**config.mk**
```make
export PLATFORM = asap7
export DESIGN_NAME = seq_det_scheduler
export DESIGN_NICKNAME = d
export VERILOG_FILES = /design/src/rtl/seq_det_pkg.sv /design/src/rtl/seq_match_engine.sv /design/src/rtl/seq_det_scheduler.sv
export SDC_FILE = /design/constraint.sdc
export NUM_CORES = 1
export LEC_CHECK = 0
export BUFFER_PORTS_ARGS = -buffer_cell BUFx2_ASAP7_75t_R
export CAP_MARGIN = 25
export CORE_MARGIN = 0.5
export CORE_UTILIZATION = 28
export CORNER = TC
export DETAILED_ROUTE_END_ITERATION = 16
export GPL_TIMING_DRIVEN = 1
export SYNTH_ARGS = -nofsm -noshare
export SYNTH_HDL_FRONTEND = slang
export SYNTH_HIERARCHICAL = 1
export SYNTH_MINIMUM_KEEP_SIZE = 0
export SYNTH_SLANG_ARGS = --single-unit
export TNS_END_PERCENT = 50
```
**constraint.sdc**
```tcl
# times in ps, capacitances in fF
create_clock -name clk -period 560 [get_ports clk]
set_input_delay 28 -clock clk [delete_from_list [all_inputs] [get_ports clk]]
set_output_delay 28 -clock clk [all_outputs]
set_load 10 [all_outputs]
```
**src/rtl/seq_det_pkg.sv**
```systemverilog
// Shared constants and types for the time-multiplexed sequence detector.
// Channel state is sized for the largest supported pattern so that one
// struct type serves every PW instance; bits above PW stay at zero.
package seq_det_pkg;

  localparam int NCH_DEF = 4;   // default number of serial channels
  localparam int PW_DEF  = 8;   // default maximum pattern width
  localparam int PW_MAX  = 16;  // largest supported pattern width
  localparam int FW      = 5;   // fill-count width, holds 0..PW_MAX

  // Per-channel match history: shift register and saturating fill count.
  typedef struct packed {
    logic [PW_MAX-1:0] h;
    logic [FW-1:0]     f;
  } ch_state_t;

  // Mask with the low n bits set (n may equal PW_MAX).
  function automatic logic [PW_MAX-1:0] low_mask(input logic [FW-1:0] n);
    if (n >= FW'(PW_MAX)) begin
      low_mask = '1;
    end else begin
      low_mask = (PW_MAX'(1) << n) - PW_MAX'(1);
    end
  endfunction

endpackage

```
**src/rtl/seq_match_engine.sv**
```systemverilog
// Combinational single-bit step of a Mealy sequence detector. Takes one
// channel's stored history plus the incoming bit and returns the history
// to store back and whether this bit completed a match.
module seq_match_engine
  import seq_det_pkg::*;
#(
  parameter int PW = PW_DEF
) (
  input  logic [PW_MAX-1:0] h_i,
  input  logic [FW-1:0]     f_i,
  input  logic              b_i,
  input  logic [PW_MAX-1:0] pattern_i,
  input  logic [FW-1:0]     len_i,
  input  logic              overlap_i,
  output logic [PW_MAX-1:0] h_o,
  output logic [FW-1:0]     f_o,
  output logic              match_o
);

  logic [PW_MAX-1:0] hist_mask;
  logic [PW_MAX-1:0] len_mask;
  logic [PW_MAX-1:0] h_shift;
  logic [FW-1:0]     f_inc;

  // Shift in the new bit, saturate the fill count, compare the newest len bits.
  always_comb begin
    hist_mask = low_mask(FW'(PW));
    len_mask  = low_mask(len_i);
    h_shift   = ((h_i << 1) | PW_MAX'(b_i)) & hist_mask;
    f_inc     = (f_i >= FW'(PW)) ? FW'(PW) : f_i + 1'b1;
    match_o   = (len_i != '0) && (f_inc >= len_i) &&
                ((h_shift & len_mask) == (pattern_i & len_mask));
    if (match_o && !overlap_i) begin
      // Non-overlapping: the matched bits may not seed the next match.
      h_o = '0;
      f_o = '0;
    end else begin
      h_o = h_shift;
      f_o = f_inc;
    end
  end

endmodule

```
**src/rtl/seq_det_scheduler.sv**
```systemverilog
// Round-robin scheduler sharing one match engine across NCH serial channels.
// Each channel keeps its own history, so it behaves like a private detector.
// One bit is consumed per cycle; match reporting is registered.
module seq_det_scheduler
  import seq_det_pkg::*;
#(
  parameter int NCH = NCH_DEF,
  parameter int PW  = PW_DEF
) (
  input  logic                     clk,
  input  logic                     rst_n,
  input  logic                     cfg_we,
  input  logic [PW-1:0]            cfg_pattern,
  input  logic [$clog2(PW+1)-1:0]  cfg_len,
  input  logic                     cfg_overlap,
  input  logic [NCH-1:0]           ch_valid,
  input  logic [NCH-1:0]           ch_bit,
  output logic [NCH-1:0]           ch_ready,
  output logic                     match_valid,
  output logic [$clog2(NCH)-1:0]   match_ch,
  output logic [15:0]              match_total
);

  localparam int CW = $clog2(NCH);

  // Configuration registers
  logic [PW-1:0]  pattern_q;
  logic [FW-1:0]  len_q;
  logic           overlap_q;

  // Arbiter and per-channel state
  logic [CW-1:0]  ptr_q;
  ch_state_t      state_q [NCH];

  // Output registers
  logic           match_valid_q;
  logic [CW-1:0]  match_ch_q;
  logic [15:0]    match_total_q;

  // Combinational helpers
  logic           grant_any;
  logic [CW-1:0]  grant_idx;
  logic [CW-1:0]  ptr_d;
  logic [FW-1:0]  len_d;
  logic           fire;
  logic           grant_bit;
  ch_state_t      cur_state;
  logic [PW_MAX-1:0] eng_h;
  logic [FW-1:0]     eng_f;
  logic              eng_match;

  // Clamp the requested pattern length to the supported width.
  always_comb begin
    len_d = (FW'(cfg_len) > FW'(PW)) ? FW'(PW) : FW'(cfg_len);
  end

  // Round-robin search: first valid channel at or above the pointer, wrapping.
  always_comb begin
    grant_any = 1'b0;
    grant_idx = '0;
    for (int k = 0; k < NCH; k++) begin
      if (!grant_any && ch_valid[(int'(ptr_q) + k) % NCH]) begin
        grant_any = 1'b1;
        grant_idx = CW'((int'(ptr_q) + k) % NCH);
      end
    end
  end

  // A config write blocks consumption for that cycle.
  assign fire      = grant_any && !cfg_we;
  assign grant_bit = ch_bit[grant_idx];
  assign cur_state = state_q[grant_idx];
  assign ptr_d     = (grant_idx == CW'(NCH - 1)) ? '0 : grant_idx + 1'b1;

  // One-hot ready, held low during reset and config writes.
  genvar gi;
  generate
    for (gi = 0; gi < NCH; gi++) begin : g_ready
      assign ch_ready[gi] = rst_n && fire && (grant_idx == CW'(gi));
    end
  endgenerate

  seq_match_engine #(
    .PW (PW)
  ) u_engine (
    .h_i       (cur_state.h),
    .f_i       (cur_state.f),
    .b_i       (grant_bit),
    .pattern_i (PW_MAX'(pattern_q)),
    .len_i     (len_q),
    .overlap_i (overlap_q),
    .h_o       (eng_h),
    .f_o       (eng_f),
    .match_o   (eng_match)
  );

  // Config load, history update, arbitration pointer and match reporting.
  always_ff @(posedge clk or negedge rst_n) begin
    if (!rst_n) begin
      pattern_q     <= '0;
      len_q         <= '0;
      overlap_q     <= 1'b0;
      ptr_q         <= '0;
      for (int i = 0; i < NCH; i++) begin
        state_q[i] <= '0;
      end
      match_valid_q <= 1'b0;
      match_ch_q    <= '0;
      match_total_q <= '0;
    end else if (cfg_we) begin
      // New config starts every channel from a clean history; pointer kept.
      pattern_q     <= cfg_pattern;
      len_q         <= len_d;
      overlap_q     <= cfg_overlap;
      for (int i = 0; i < NCH; i++) begin
        state_q[i] <= '0;
      end
      match_valid_q <= 1'b0;
      match_total_q <= '0;
    end else if (fire) begin
      state_q[grant_idx].h <= eng_h;
      state_q[grant_idx].f <= eng_f;
      ptr_q                <= ptr_d;
      match_valid_q        <= eng_match;
      if (eng_match) begin
        match_ch_q <= grant_idx;
        if (match_total_q != 16'hFFFF) begin
          match_total_q <= match_total_q + 16'd1;
        end
      end
    end else begin
      match_valid_q <= 1'b0;
    end
  end

  assign match_valid = match_valid_q;
  assign match_ch    = match_ch_q;
  assign match_total = match_total_q;

endmodule

```
**asap7_excerpts/config.mk**
```make
# Some lines of asap7/config.mk
# The design's config.mk overrides what is set with ?=.
export DONT_USE_CELLS          = *x1p*_ASAP7* *xp*_ASAP7*
export DONT_USE_CELLS          += SDF* ICG*
export MIN_ROUTING_LAYER       ?= M2
export MIN_CLK_ROUTING_LAYER   ?= M4
export MAX_ROUTING_LAYER       ?= M7
```
**asap7_excerpts/tech.lef**
```lef
# Some lines of asap7/lef/asap7_tech_1x_201209.lef
LAYER M1
  TYPE ROUTING ;
  DIRECTION VERTICAL ;
  PITCH 0.036 ;
  WIDTH 0.018 ;
END M1
LAYER M2
  TYPE ROUTING ;
  DIRECTION HORIZONTAL ;
  WIDTH 0.018 ;
  PITCH 0.045 0.036 ;
END M2
LAYER M3
  TYPE ROUTING ;
  DIRECTION VERTICAL ;
  PITCH 0.036 ;
  WIDTH 0.018 ;
END M3
LAYER M4
  TYPE ROUTING ;
  DIRECTION HORIZONTAL ;
  PITCH 0.048 ;
  WIDTH 0.024 ;
END M4
LAYER M5
  TYPE ROUTING ;
  DIRECTION VERTICAL ;
  PITCH 0.048 ;
  WIDTH 0.024 ;
END M5
LAYER M6
  TYPE ROUTING ;
  DIRECTION HORIZONTAL ;
  PITCH 0.064 ;
  WIDTH 0.032 ;
END M6
LAYER M7
  TYPE ROUTING ;
  DIRECTION VERTICAL ;
  PITCH 0.064 ;
  WIDTH 0.032 ;
  TYPE ROUTING ;
  DIRECTION VERTICAL ;
END M7
# Some lines of asap7/lef/asap7sc7p5t_28_R_1x_220121a.lef
SITE asap7sc7p5t
  CLASS CORE ;
  SIZE 0.054 BY 0.270 ;
END asap7sc7p5t
```
**asap7_excerpts/setRC.tcl**
```tcl
# Some lines of asap7/setRC.tcl
# Resistance in kohm and capacitance in fF, per um of wire. Final timing uses extracted values instead.
set_layer_rc -layer M2 -resistance 4.62311E-02 -capacitance 1.84542E-01
set_layer_rc -layer M3 -resistance 3.63251E-02 -capacitance 1.53955E-01
set_layer_rc -layer M4 -resistance 2.03083E-02 -capacitance 1.89434E-01
set_layer_rc -layer M5 -resistance 1.93005E-02 -capacitance 1.71593E-01
set_layer_rc -layer M6 -resistance 1.18619E-02 -capacitance 1.76146E-01
set_layer_rc -layer M7 -resistance 1.25311E-02 -capacitance 1.47030E-01
set_wire_rc -signal -resistance 3.23151E-02 -capacitance 1.73323E-01
set_wire_rc -clock -resistance 5.13971E-02 -capacitance 1.44549E-01
```
**asap7_excerpts/cells.lib**
```liberty
/* An excerpt, not the whole library; the values are those that the flow read. It holds, for a
   selection of cell families, the type with the most total area after synthesis of the first run.
   Some cells of the worst setup path after synthesis of the first run are included. Delay tables
   are given for some arcs of that path, cut to the rows and columns near its slews and loads. The
   other tables are samples, cut to their first index points. Units and nominal conditions, the same
   in each file, are given once. Everything else is left out. */
/* asap7/lib/NLDM/asap7sc7p5t_AO_RVT_TT_nldm_211120.lib.gz */
library (asap7sc7p5t_AO_RVT_TT_nldm_211120) {
  delay_model : table_lookup;
  capacitive_load_unit (1,ff);
  leakage_power_unit : "1pW";
  time_unit : "1ps";
  voltage_unit : "1V";
  nom_temperature : 25;
  nom_voltage : 0.7;
  operating_conditions (PVT_0P7V_25C) {
    process : 1;
    temperature : 25;
    voltage : 0.7;
  }
  lu_table_template (delay_template_7x7_x1) {
    variable_1 : input_net_transition;
    variable_2 : total_output_net_capacitance;
  }
  cell (AO21x1_ASAP7_75t_R) {
    area : 0.08748;
    leakage_power () {
      value : 121.333;
    }
    pin (Y) {
      direction : output;
      function : "(A1 * A2) + (B)";
      timing () {
        related_pin : "A2";
        timing_sense : positive_unate;
        timing_type : combinational;
        cell_rise (delay_template_7x7_x1) {
          index_1 ("10, 20");
          index_2 ("0.72, 1.44, 2.88, 5.76");
          values ( \
            "18.3292, 21.6238, 27.6304, 39.1432", \
            "21.2231, 24.5057, 30.5382, 42.0399" \
          );
        }
      }
    }
    pin (A1) {
      direction : input;
      capacitance : 0.556025;
    }
    pin (A2) {
      direction : input;
      capacitance : 0.57002;
    }
    pin (B) {
      direction : input;
      capacitance : 0.570737;
    }
  }
}
/* asap7/lib/NLDM/asap7sc7p5t_INVBUF_RVT_TT_nldm_220122.lib.gz */
library (asap7sc7p5t_INVBUF_RVT_TT_nldm_211120) {
  lu_table_template (delay_template_7x7_x1) {
    variable_1 : input_net_transition;
    variable_2 : total_output_net_capacitance;
  }
  cell (BUFx2_ASAP7_75t_R) {
    area : 0.0729;
    leakage_power () {
      value : 136.426;
    }
    pin (Y) {
      direction : output;
      function : "A";
      timing () {
        related_pin : "A";
        timing_sense : positive_unate;
        timing_type : combinational;
        cell_fall (delay_template_7x7_x1) {
          index_1 ("10, 20, 40");
          index_2 ("2.88, 5.76");
          values ( \
            "23.2247, 28.4881", \
            "26.8191, 32.0155", \
            "33.4216, 38.7057" \
          );
        }
      }
    }
    pin (A) {
      direction : input;
      capacitance : 0.534279;
    }
  }
}
/* asap7/lib/NLDM/asap7sc7p5t_OA_RVT_TT_nldm_211120.lib.gz */
library (asap7sc7p5t_OA_RVT_TT_nldm_211120) {
  lu_table_template (delay_template_7x7_x1) {
    variable_1 : input_net_transition;
    variable_2 : total_output_net_capacitance;
  }
  cell (OA211x2_ASAP7_75t_R) {
    area : 0.11664;
    leakage_power () {
      value : 158.446;
    }
    pin (Y) {
      direction : output;
      function : "(A1 * B * C) + (A2 * B * C)";
    }
    pin (A1) {
      direction : input;
      capacitance : 0.488092;
    }
    pin (A2) {
      direction : input;
      capacitance : 0.516908;
    }
    pin (B) {
      direction : input;
      capacitance : 0.393812;
    }
    pin (C) {
      direction : input;
      capacitance : 0.404454;
    }
  }
  cell (OA21x2_ASAP7_75t_R) {
    area : 0.10206;
    pin (Y) {
      direction : output;
      function : "(A1 * B) + (A2 * B)";
      timing () {
        related_pin : "A2";
        timing_sense : positive_unate;
        timing_type : combinational;
        cell_rise (delay_template_7x7_x1) {
          index_1 ("5, 10, 20");
          index_2 ("1.44, 2.88");
          values ( \
            "20.4887, 24.1613", \
            "21.9589, 25.6327", \
            "25.0815, 28.7889" \
          );
        }
      }
    }
    pin (A1) {
      direction : input;
      capacitance : 0.554684;
    }
    pin (A2) {
      direction : input;
      capacitance : 0.584891;
    }
    pin (B) {
      direction : input;
      capacitance : 0.572654;
    }
  }
}
/* asap7/lib/NLDM/asap7sc7p5t_SEQ_RVT_TT_nldm_220123.lib */
library (asap7sc7p5t_SEQ_RVT_TT_nldm_220123) {
  lu_table_template (delay_template_7x7) {
    variable_1 : input_net_transition;
    variable_2 : total_output_net_capacitance;
  }
  power_lut_template (passive_power_template_7x1) {
    variable_1 : input_transition_time;
  }
  cell (DFFASRHQNx1_ASAP7_75t_R) {
    area : 0.37908;
    leakage_power () {
      value : 288.555;
    }
    pin (QN) {
      direction : output;
      function : "IQN";
      timing () {
        related_pin : "CLK";
        timing_sense : non_unate;
        timing_type : rising_edge;
        cell_fall (delay_template_7x7) {
          index_1 ("5, 10");
          index_2 ("0.72, 1.44, 2.88");
          values ( \
            "52.3163, 58.133, 67.2161", \
            "54.0278, 59.8579, 68.9454" \
          );
        }
      }
    }
    pin (CLK) {
      direction : input;
      capacitance : 0.462899;
      internal_power () {
        when : "(!D * !RESETN * !SETN * !QN)";
        rise_power (passive_power_template_7x1) {
          index_1 ("5, 10, 20");
          values ( \
            "0.267014, 0.264108, 0.259228" \
          );
        }
      }
    }
    pin (D) {
      direction : input;
      capacitance : 0.561679;
    }
    pin (RESETN) {
      direction : input;
      capacitance : 0.73979;
    }
    pin (SETN) {
      direction : input;
      capacitance : 1.07945;
    }
    ff (IQN,IQNN) {
      clear : "!SETN";
      clocked_on : "CLK";
      next_state : "!D";
      preset : "!RESETN";
    }
  }
}
/* asap7/lib/NLDM/asap7sc7p5t_SIMPLE_RVT_TT_nldm_211120.lib.gz */
library (asap7sc7p5t_SIMPLE_RVT_TT_nldm_211120) {
  lu_table_template (delay_template_7x7_x1) {
    variable_1 : input_net_transition;
    variable_2 : total_output_net_capacitance;
  }
  cell (AND2x2_ASAP7_75t_R) {
    area : 0.08748;
    leakage_power () {
      value : 149.786;
    }
    pin (Y) {
      direction : output;
      function : "(A * B)";
      timing () {
        related_pin : "A";
        timing_sense : positive_unate;
        timing_type : combinational;
        cell_rise (delay_template_7x7_x1) {
          index_1 ("20, 40, 80");
          index_2 ("1.44, 2.88");
          values ( \
            "23.1758, 26.7769", \
            "27.0086, 30.6699", \
            "32.5151, 36.3332" \
          );
        }
      }
    }
    pin (A) {
      direction : input;
      capacitance : 0.483326;
    }
    pin (B) {
      direction : input;
      capacitance : 0.526322;
    }
  }
  cell (NAND2x1_ASAP7_75t_R) {
    area : 0.08748;
    pin (Y) {
      direction : output;
      function : "(!A) + (!B)";
      timing () {
        related_pin : "A";
        timing_sense : negative_unate;
        timing_type : combinational;
        cell_rise (delay_template_7x7_x1) {
          index_1 ("20, 40");
          index_2 ("0.72, 1.44");
          values ( \
            "15.7507, 18.7545", \
            "21.3315, 25.3203" \
          );
        }
      }
    }
    pin (A) {
      direction : input;
      capacitance : 0.990183;
    }
    pin (B) {
      direction : input;
      capacitance : 0.990331;
    }
  }
}
```
The excerpt's cells in the synthesized netlist of the first run

Instances and area:

| cell type        | count | area of all instances (um2) |
|---|---|---|
| DFFASRHQNx1      | 118   | 44.731 |
| OA211x2          | 118   | 13.764 |
| BUFx2            | 71    | 5.176 |
| AO21x1           | 47    | 4.112 |
| OA21x2           | 35    | 3.572 |
| AND2x2           | 38    | 3.324 |
| NAND2x1          | 12    | 1.050 |
| other types (34) | 307   | 31.376 |
| total            | 746   | 107.105 |

Slew, load and delay along the worst setup path after synthesis of the first run

OpenSTA, ideal clock, no wires.

Kind: register to register
Launch clock arrival: 0.0 ps

Arcs:

| cell type   | arc     | transitions | input slew (ps) | fanout | load capacitance (fF) | cell delay (ps) | arrival at the output (ps) |
|---|---|---|---|---|---|---|---|
| DFFASRHQNx1 | CLK->QN | rise->fall  | 0.0             | 1      | 0.53                  | 49.1            | 49.1 |
| BUFx2       | A->Y    | fall->fall  | 19.5            | 8      | 5.72                  | 31.8            | 80.9 |
| NAND2x1     | A->Y    | fall->rise  | 23.6            | 2      | 0.96                  | 17.8            | 98.7 |
| AO21x1      | A2->Y   | rise->rise  | 18.6            | 2      | 1.82                  | 25.7            | 124.4 |
| OA21x2      | B->Y    | rise->rise  | 20.3            | 5      | 3.12                  | 29.5            | 153.9 |
| BUFx2       | A->Y    | rise->rise  | 19.3            | 10     | 7.84                  | 35.5            | 189.4 |
| BUFx2       | A->Y    | rise->rise  | 37.9            | 10     | 8.67                  | 42.4            | 231.7 |
| AOI211x1    | B->Y    | rise->fall  | 41.8            | 1      | 0.57                  | 17.0            | 248.7 |
| AO21x1      | B->Y    | fall->fall  | 25.8            | 2      | 1.96                  | 30.9            | 279.6 |
| XOR2x2      | B->Y    | fall->fall  | 18.0            | 1      | 0.52                  | 27.5            | 307.0 |
| AO221x2     | B1->Y   | fall->fall  | 8.8             | 1      | 0.57                  | 32.0            | 339.0 |
| AO21x1      | B->Y    | fall->fall  | 11.5            | 1      | 0.47                  | 21.4            | 360.4 |
| OR5x1       | C->Y    | fall->fall  | 8.8             | 2      | 1.95                  | 51.0            | 411.4 |
| AOI21x1     | B->Y    | fall->rise  | 25.2            | 1      | 0.53                  | 15.0            | 426.4 |
| BUFx2       | A->Y    | rise->rise  | 16.3            | 7      | 4.93                  | 28.6            | 455.0 |
| AND2x2      | A->Y    | rise->rise  | 25.4            | 3      | 2.05                  | 25.7            | 480.7 |
| OA211x2     | B->Y    | rise->rise  | 15.0            | 4      | 2.82                  | 33.3            | 514.1 |
| AND5x1      | E->Y    | rise->rise  | 20.8            | 1      | 0.58                  | 42.2            | 556.2 |
| OA21x2      | A2->Y   | rise->rise  | 17.2            | 1      | 0.56                  | 22.0            | 578.2 |

Arrival: 578.2 ps
Required time: 541.2 ps
Slack: -37.0 ps

==> flow_summary_export.csv, run 1 <==
group,metric,value,unit
critical_path,worstRegToRegCells,16,
floorplan,start_util,28.6,%
floorplan,io_pins,47,
cells_and_area,seq_area,31.1,sq um
grt,grt_overflow,0,
floorplan,die_w,17.7,microns
sta,holdWs,2.06,ps
power_and_ir_drop,p_switching,0.335,mW
sta,setup_viol,0,
min_path,hold_path_class,"in -> async",
critical_path,cp.arrival,596,ps
floorplan,die_area,314,sq um
power_and_ir_drop,pwr-share-clk,15.3,%
sta,max_freq,1.83,GHz
detailed_routing,first_iter_violations,167,
detailed_routing,drtAntennaViolNets,0,
cts,clk_path_buf_depth,2,
cts,cts-root-buf,"BUFx4",
grt,grt_pass1_wl,2620,microns
critical_path,reg2reg_from,"ptr_q[0]",
synthesis,yosys_warnings,33,
cts,htree_levels,3,
cts,clock-sinks,82,
detailed_routing,wl_per_cell,2.03,microns
run_status,status,"completed",
detailed_routing,post_drt_via_cell_ratio,6.96,
cells_and_area,drive_gt1_share,40.9,%
power_and_ir_drop,pwr_density_cell,9160,nW/um^2
floorplan,core,274,sq um
critical_path,critPathKind,"reg -> reg",
sta,tightest_slew,129,ps
run,drv_cap,0,
cells_and_area,layout-area-overhead-vs-synth,14.9,%
sta,fin_setup_tns,0,ps
synthesis,syn_area_per_cell,0.138,sq um
power_and_ir_drop,ir_drop,0.00231,V
floorplan,rows,61,
sta,period_needed,548,ps
sta,relSlewSlack,59.7,%
power_and_ir_drop,intPower,0.489,mW
placed_design,place.gp.congestion,0.555,
power_and_ir_drop,p_leak,62.6,nW
floorplan,die_h,17.7,microns
power_and_ir_drop,pwr-share-seq,25.7,%
grt,grt_pass1_vias,5137,
placed_design,io_buffers,46,
grt,grt_max_degree,59,
critical_path,cp-start-kind,"register",
critical_path,crit_fanout,12,
detailed_routing,drtPass1Iterations,4,
grt,grt_usage,6.37,%
sta,layout_worst_path_cycle_share,97.8,%
cts,cts_buffers,9,
critical_path,cp.required,608,ps
cts,insertion_delay,66,ps
synthesis,syn_area,78.3,sq um
sta,finalHoldViolations,0,
placed_design,dpl.hpwl,1140,microns
cells_and_area,layout_common_cells,"DFFASRHQNx1 (82), TIEHIx1 (82), OA211x2 (73), BUFx2 (66), INVx1 (53)",
placed_design,placed_cell_area,85.7,sq um
cells_and_area,antennaDiodeCount,0,
power_and_ir_drop,combPwrFrac,59.0,%
critical_path,reg2reg_setup_slack,12,ps
sta,slew_violations,0,
detailed_routing,vias,5663,
cells_and_area,design_area,90.0,sq um
cells_and_area,n_fill_cell,1309,
power_and_ir_drop,swShare,40.7,%
cts,cts_tree,"built",
cts,clkTransAtPathRegs,25,ps
detailed_routing,drcViolationCount,0,
critical_path,startpoint,"ptr_q[0]",
synthesis,synth_cells,566,
sta,fin_skew,4.85,ps
critical_path,end_kind,"register",
critical_path,worstReg2RegEnd,"match_total[5]",
detailed_routing,drt_wl_total,1660,microns
cells_and_area,multi_input_area,39.1,sq um
cells_and_area,layout.nets,711,
## final cells by class
type | count | share of cell area [%]
clock buffers | 14 | 2.09
clock inverters | 2 | 0.178
inverters | 54 | 2.64
multi-input cells | 356 | 43.4
flip-flops and latches | 82 | 34.6
well taps | 122 | 3.95
tie cells | 88 | 4.28
repair buffers | 96 | 8.88
## registers in the layout (all words and copies together) (netlist names)
| register | count |
|---|---|
| ptr_q | 2 |
| len_q | 4 |
| match_valid | 1 |
| pattern_q | 8 |
| overlap_q | 1 |
| state_q | 48 |
| match_total | 16 |
| match_ch | 2 |
## how the worst max path moves through the flow
stage / endpoint / slack, ps / cells past startpoint
2_1_floorplan: match_total[5] / 0.6 / 18
4_1_cts: match_total[5] / 3 / 15
5_1_grt: match_total[5] / -0.8 / 16
6_report: match_total[5] / 12 / 16
3_5_place_dp: match_total[8] / 7 / 16
3_3_place_gp: match_total[8] / 7 / 16
## metal layers
layer | up-vias | GRT usage (%) | wire, microns
M7 | - | 0 | 0
M6 | 0 | 0 | 0
M5 | 0 | 1.06 | 24
M4 | 38 | 1.59 | 129
M3 | 287 | 13.1 | 834
M2 | 3230 | 15.3 | 668
M1 | 2108 | - | -
## power groups by stage
stage	clock [mW]	combinational (mW)	sequential [mW]
floorplan	0	0.432	0.210
CTS	0.128	0.475	0.212
global route	0.133	0.507	0.214
finish	0.126	0.486	0.212
global placement	0	0.468	0.216
detailed placement	0	0.471	0.216
## critical path: stages, from the launching register on
cell,delay [ps]
DFFASRHQNx1,67
BUFx3,25
NAND2x1,11
OA211x2,41
BUFx4f,27
OA211x2,35
AOI211x1,14
AO21x1,22
XOR2x2,28
AO221x2,32
AO21x1,22
OR5x1,52
AOI21x1,23
AND2x2,27
OA211x2,35
AND5x1,43
OA21x2,22
## stage by stage
step | std cells | utilization, % | setup slack (ps) | power (mW)
floorplan | 651 | - | 0.630 | 0.642
global placement | 769 | 31.2 | 6.85 | 0.685
detailed placement | 770 | 31.3 | 6.98 | 0.687
CTS | 806 | 32.6 | 2.73 | 0.815
global route | 814 | 32.8 | -0.835 | 0.854
finish | 814 | 32.8 | 12.1 | 0.824
## repair_timing
action,in CTS,in global routing
hold buffers,20,0
setup buffers,0,7
endpoints found under the hold margin,39,0
endpoints found under the setup margin,0,17
gates resized for setup,0,1
No activity file was read; power rests on OpenSTA's default activity.
==> run 2: changes to the inputs <==
--- a/config.mk
+++ b/config.mk
@@ -12,9 +12,9 @@
 export CORNER = TC
 export DETAILED_ROUTE_END_ITERATION = 16
 export GPL_TIMING_DRIVEN = 1
+export REMOVE_ABC_BUFFERS = 1
+export SETUP_SLACK_MARGIN = 50.0
 export SYNTH_ARGS = -nofsm -noshare
 export SYNTH_HDL_FRONTEND = slang
-export SYNTH_HIERARCHICAL = 1
-export SYNTH_MINIMUM_KEEP_SIZE = 0
 export SYNTH_SLANG_ARGS = --single-unit
 export TNS_END_PERCENT = 50
==> run 2 against run 1 <==
The run now ends with hold timing unresolved; critical path type unchanged; highest routed layer unchanged; clock skew is 0.48 ps higher; combinational power is 30% lower; die area is 7.2% lower; clock power is 13% lower; hold slack worse by 4.8 ps.
==> flow_summary_export.csv, run 2 <==
group,metric,value,unit
floorplan,start_util,28.4,%
synthesis,yosysSeqAreaShare,40.9,%
sta,holdWs,-2.72,ps
sta,setup_viol,0,
sta,layout_worst_path_cycle_share,91.7,%
synthesis,synthArstFlopShare,100,%
detailed_routing,first_iter_violations,145,
cts,cts_buffers,9,
cts,htree_levels,3,
critical_path,reg2reg_setup_slack,47,ps
critical_path,cp.arrival,573,ps
sta,rsz0062_at_grt,"true",
cells_and_area,layout-area-overhead-vs-synth,17.5,%
cells_and_area,layout.nets,690,
cts,cts_tree,"built",
synthesis,syn_area_per_cell,0.136,sq um
cts,insertion_delay,66,ps
synthesis,synth.top_cell.area_share,40.9,%
cells_and_area,regMostFlops,"state_q",
power_and_ir_drop,pwr_density_cell,7250,nW/um^2
detailed_routing,drt_wl_total,1780,microns
sta,tightest_slew,222,ps
synthesis,syn_area,72.3,sq um
critical_path,reg2reg_from,"ptr_q[1]",
detailed_routing,wirelength_m2,643,microns
detailed_routing,wl_m4,180,microns
placed_design,io_buffers,46,
detailed_routing,drcViolationCount,0,
detailed_routing,wl_per_cell,2.25,microns
detailed_routing,drtAntennaViolNets,0,
sta,finalHoldViolations,13,
critical_path,critPathKind,"reg -> reg",
cells_and_area,antennaDiodeCount,0,
detailed_routing,drtPass1Iterations,3,
grt,grt_overflow,0,
cts,clkTransAtPathRegs,26,ps
placed_design,pre_cts_ws,28.8,ps
power_and_ir_drop,power,0.616,mW
critical_path,cp-start-kind,"register",
critical_path,cp.required,619,ps
cells_and_area,n_fill_cell,1290,
grt,grt_usage,7.53,%
synthesis,synth_cells,530,
synthesis,synth-seq-cells,78,
floorplan,rows,59,
synthesis,synthTopCellsByCount,"INVx1 (82), DFFASRHQNx1 (78), OA211x2 (50)",
synthesis,yosysMostFrequentCell,"INVx1",
critical_path,end_kind,"register",
run,drv_cap,0,
floorplan,die_area,291,sq um
floorplan,die_w,17.1,microns
detailed_routing,m3WireLength,926,microns
synthesis,ys.flop_type,"DFFASRHQNx1",
detailed_routing,vias,5844,
sta,timing.final.ws_setup,46.6,ps
synthesis,yosys_warnings,1,
sta,max_freq,1.95,GHz
power_and_ir_drop,p_leak,56.4,nW
min_path,hold_path_class,"in -> async",
sta,period_needed,513,ps
floorplan,io_pins,47,
placed_design,dpl.hpwl,1230,microns
power_and_ir_drop,ir_drop,0.00165,V
floorplan,core,255,sq um
critical_path,worstReg2RegEnd,"state_q[22]",
run_status,status,"complete, but fails checks",
placed_design,place.gp.congestion,0.560,
cells_and_area,layout_common_cells,"INVx1 (82), DFFASRHQNx1 (78), TIEHIx1 (78), BUFx2 (66), OA211x2 (50)",
grt,grt_pass1_vias,5139,
sta,slew_violations,0,
cts,cts-root-buf,"BUFx4",
cells_and_area,drive_gt1_share,31.0,%
cells_and_area,largest_reg_flops,44,
grt,grt_max_degree,50,
run_status,violations,"hold timing",
critical_path,crit_fanout,22,
cells_and_area,final_common_cell,"INVx1",
critical_path,worstRegToRegCells,11,
floorplan,die_h,17.1,microns
detailed_routing,post_drt_via_cell_ratio,7.41,
cts,clk_path_buf_depth,2,
synthesis,yosys.area.top_type,"DFFASRHQNx1",
synthesis,synth_cell_types,37,
synthesis,synthTopCellsByArea,"DFFASRHQNx1 (41%), OA211x2 (8.1%), AO32x1 (7.3%)",
sta,relSlewSlack,30.5,%
sta,fin_skew,5.34,ps
grt,grt_pass1_wl,2720,microns
cts,clock-sinks,78,
run 2: final cells by class:
class / instances / area (sq um) / share of cell area, %
flip-flops and latches: 78 / 29.6 / 34.8
clock inverters: 2 / 0.175 / 0.206
clock buffers: 14 / 1.59 / 1.87
tie cells: 78 / 3.41 / 4.02
multi-input cells: 327 / 35.8 / 42.1
inverters: 83 / 3.65 / 4.29
well taps: 118 / 3.44 / 4.05
repair buffers: 89 / 7.35 / 8.65
run 2: critical path, stage by stage, from the launching register on:
cell and delay (ps):
DFFASRHQNx1 85, OAI21x1 22, AO221x2 51, OA211x2 48
OR4x1 39, OA211x2 39, AO211x2 25, OR5x1 51
OR3x2 37, OR3x2 43, BUFx6f 31, AO32x1 32
run 2: power by group:
group	switching, mW	total, mW	internal [mW]
Combinational	0.200	0.341	0.141
Clock	0.0573	0.109	0.0520
Sequential	0.0165	0.165	0.149
run 2: per-layer routing:
layer / GRT usage, % / share of wire, %
M6: 0 / 0
M5: 1.35 / 1.5
M4: 1.94 / 10
M3: 16.0 / 52
M2: 17.3 / 36
M7: 0 / 0
run 2: worst max-delay path by stage:
stage | slack, ps | from | cells past startpoint | end
after floorplan | -70 | ptr_q[1] | 9 | state_q[63]
after CTS | 49 | ptr_q[1] | 12 | match_total[13]
after global placement | 30 | ptr_q[1] | 11 | state_q[42]
after global routing | 39 | ptr_q[1] | 11 | state_q[72]
final | 47 | ptr_q[1] | 11 | state_q[22]
after detailed placement | 29 | ptr_q[1] | 11 | state_q[43]
run 2: through the flow:
step           util (%)  instances  setup TNS [ps]  cell area [sq um]
6_report           33.4        789               0               84.9
5_1_grt            33.4        789               0               84.9
4_1_cts            33.3        788               0               84.7
3_5_place_dp       31.7        747               0               80.6
3_3_place_gp       31.7        747               0               80.6
2_1_floorplan         -        565           -3260               72.2
run 2: cell families after synthesis:
logic type	after synthesis	synth area share, %
other	1	0.0605
AOI/OAI and AO/OA	176	28.8
DFF	78	40.9
and+or+nand+nor	149	20.1
xor gates and xnor gates	1	0.222
buffers and inverters	125	9.92
run 2: repair_timing:
action                                  4_1_cts  5_1_grt
resized for setup                             6        5
pin swaps                                     1        8
hold buffers                                 18        0
cloned                                        1        1
setup buffers                                 6        0
endpoints found under the setup margin       52       60
endpoints found under the hold margin        13        0
==> run 3: changes to the inputs <==
--- a/config.mk
+++ b/config.mk
@@ -5,6 +5,7 @@
 export SDC_FILE = /design/constraint.sdc
 export NUM_CORES = 1
 export LEC_CHECK = 0
+export ABC_AREA = 1
 export BUFFER_PORTS_ARGS = -buffer_cell BUFx2_ASAP7_75t_R
 export CAP_MARGIN = 25
 export CORE_MARGIN = 0.5
==> run 3 against run 2 <==
The run now ends clean; hold slack gained 9.5 ps; wire length grew 9.0%; first-iteration DRC count shrank 66%.
==> flow_summary_export.csv, run 3 <==
group,metric,value,unit
detailed_routing,post_drt_via_cell_ratio,6.52,
sta,period_needed,555,ps
detailed_routing,first_iter_violations,50,
cts,clkTransAtPathRegs,24,ps
placed_design,dpl.hpwl,1430,microns
cells_and_area,drive_gt1_share,29.7,%
critical_path,end_kind,"register",
placed_design,io_buffers,46,
synthesis,syn_area,86.3,sq um
floorplan,die_w,18.6,microns
floorplan,io_pins,47,
cts,clock-sinks,78,
cts,insertion_delay,65,ps
min_path,hold_end,"len_q[3]",
floorplan,core,302,sq um
synthesis,syn_area_per_cell,0.136,sq um
cts,clk_path_buf_depth,2,
critical_path,worstReg2RegEnd,"state_q[2]",
cells_and_area,design_area,108,sq um
placed_design,placed_cell_area,100,sq um
min_path,hold_path_depth,4,
critical_path,worstRegToRegCells,21,
cells_and_area,final_common_cell,"NOR2x1",
sta,slew_violations,0,
cells_and_area,layout.nets,884,
sta,finalHoldViolations,0,
cts,cts-root-buf,"BUFx4",
placed_design,place.gp.congestion,0.562,
critical_path,cp.arrival,596,ps
synthesis,yosys_warnings,1,
synthesis,yosys.area.top_type,"DFFASRHQNx1",
synthesis,synth_cell_types,33,
detailed_routing,wl_per_cell,1.95,microns
run,drv_cap,0,
sta,tightest_slew,177,ps
cells_and_area,layout_common_cells,"NOR2x1 (79), DFFASRHQNx1 (78), TIEHIx1 (78), INVx1 (76), BUFx2 (76)",
power_and_ir_drop,p_leak,82.6,nW
cells_and_area,layout-area-overhead-vs-synth,25.1,%
critical_path,critPathKind,"reg -> reg",
cts,cts_tree,"built",
cts,htree_levels,3,
synthesis,ys.flop_type,"DFFASRHQNx1",
sta,rsz0062_at_grt,"true",
synthesis,synthTopCellsByArea,"DFFASRHQNx1 (34%), OAI21x1 (9.6%), NOR2x1 (8.6%)",
run_status,status,"completed",
synthesis,synth-seq-cells,78,
detailed_routing,m3WireLength,1010,microns
synthesis,synth.top_cell.area_share,34.3,%
detailed_routing,wl_m4,118,microns
cts,cts_buffers,9,
detailed_routing,vias,6467,
placed_design,dp.cells,921,
detailed_routing,drtAntennaViolNets,0,
synthesis,yosysSeqAreaShare,34.3,%
synthesis,yosysMostFrequentCell,"NOR2x1",
critical_path,crit_fanout,6,
detailed_routing,drt_wl_total,1940,microns
power_and_ir_drop,pwr_density_cell,9920,nW/um^2
grt,grt_pass1_vias,5851,
detailed_routing,drcViolationCount,0,
detailed_routing,wirelength_m2,772,microns
detailed_routing,drtPass1Iterations,2,
cells_and_area,regMostFlops,"state_q",
grt,grt_max_degree,35,
sta,setup_viol,0,
synthesis,synthArstFlopShare,100,%
grt,grt_pass1_wl,3040,microns
power_and_ir_drop,ir_drop,0.00330,V
grt,grt_usage,7.06,%
critical_path,cp-start-kind,"register",
grt,grt_overflow,0,
min_path,hold_path_class,"in -> reg",
synthesis,synth_cells,634,
synthesis,synthTopCellsByCount,"NOR2x1 (85), DFFASRHQNx1 (78), INVx1 (76)",
sta,fin_skew,4.74,ps
floorplan,die_area,344,sq um
critical_path,cp.required,601,ps
critical_path,reg2reg_setup_slack,5,ps
floorplan,start_util,28.5,%
cells_and_area,instances_no_fill,992,
min_path,hp-start,"cfg_len[3]",
cells_and_area,antennaDiodeCount,0,
floorplan,rows,64,
sta,layout_worst_path_cycle_share,99.1,%
critical_path,reg2reg_from,"ptr_q[0]",
sta,max_freq,1.80,GHz
sta,relSlewSlack,44.7,%
cells_and_area,largest_reg_flops,44,
floorplan,die_h,18.6,microns
## run 3: cell types whose count changed after synthesis, moves of 14 or more
cell / before / now
AND2x2: 27 / 13
AO32x1: 45 / 0
AOI21x1: 7 / 59
NAND2x1: 19 / 64
NAND3x1: 5 / 21
NOR2x1: 9 / 85
OA211x2: 50 / 0
OAI21x1: 15 / 71
OAI22x1: 1 / 44
OR3x1: 29 / 2
OR4x1: 21 / 0
XOR2x2: 0 / 14
## run 3: metrics by stage
stage          utilization [%]  hold WS, ps  setup slack (ps)  total power [mW]  setup TNS (ps)
2_1_floorplan                -         6.84              -367             0.629          -22004
3_3_place_gp              33.2         39.3              5.46             0.862               0
3_5_place_dp              33.2         40.0              2.99             0.863               0
4_1_cts                   35.2         4.48              9.02              1.04               0
5_1_grt                   35.7         2.33             -11.1              1.11            -434
6_report                  35.7         6.79              5.22              1.07               0
## run 3: cells by family (layout without fill, tap and decap cells)
logic type      count (synthesis)  count (layout)  synth area share, %
compound gates                210             210                 29.0
xor+xnor                       17              17                 3.18
buf+inv                       111             264                 8.04
flops                          78              78                 34.3
other cells                     1              78               0.0507
simple gates                  217             217                 25.5
## run 3: layout make-up
cell class	instances	area (sq um)
Inverter	79	3.54
Multi-Input combinational cell	444	50.4
Sequential cell	78	29.6
Tap cell	128	3.73
Clock buffer	15	1.69
Fill cell	1457	194
Tie cell	78	3.41
Timing Repair Buffer	170	15.6
## run 3: layer usage
| metal | GRT usage [%] | part of all wire (%) | vias to the layer above |
|---|---|---|---|
| M7 | 0 | 0 | - |
| M6 | 0 | 0 | 0 |
| M5 | 1.67 | 2.1 | 0 |
| M4 | 1.24 | 6.1 | 49 |
| M3 | 14.8 | 52 | 273 |
| M2 | 16.5 | 40 | 3686 |
| M1 | - | - | 2459 |
## run 3: repair_timing
| action | CTS | global route |
|---|---|---|
| hold endpoints to repair | 24 | 0 |
| pin swaps | 13 | 14 |
| cloned | 2 | 1 |
| setup endpoints to repair | 65 | 67 |
| setup buffers | 15 | 8 |
| hold buffers | 30 | 0 |
| resized for setup | 21 | 14 |
## run 3: how the worst max path moves through the flow
| stage | start | end | slack [ps] | cells after the start |
|---|---|---|---|---|
| 6_report | ptr_q[0] | state_q[2] | 5 | 21 |
| 3_5_place_dp | ptr_q[0] | match_total[13] | 3 | 21 |
| 4_1_cts | ptr_q[0] | state_q[32] | 9 | 20 |
| 2_1_floorplan | ptr_q[0] | match_total[10] | -367 | 20 |
| 3_3_place_gp | ptr_q[0] | state_q[2] | 5 | 20 |
| 5_1_grt | ptr_q[0] | match_total[11] | -11 | 21 |
## run 3: where the power goes
group          total [mW]  switching, mW  leakage [nW]  internal (mW)
combinational       0.811          0.495          69.0          0.316
sequential          0.152         0.0213          11.5          0.131
clock               0.107         0.0534          2.06         0.0534
## run 3: worst max-delay path, stage by stage, from the launching register on
cell	delay, ps
DFFASRHQNx1	81
BUFx3	38
AND2x2	29
OAI21x1	18
NAND2x2	17
NAND2x2	19
INVx3	11
OAI21x1	23
BUFx6f	29
BUFx6f	21
NOR2x2	8
OAI21x1	18
NAND2x2	15
BUFx6f	21
AO21x1	28
NAND2x1	18
OAI21x1	13
NOR2x1	18
NOR2x2	22
BUFx6f	23
AO21x2	33
OAI22x1	16
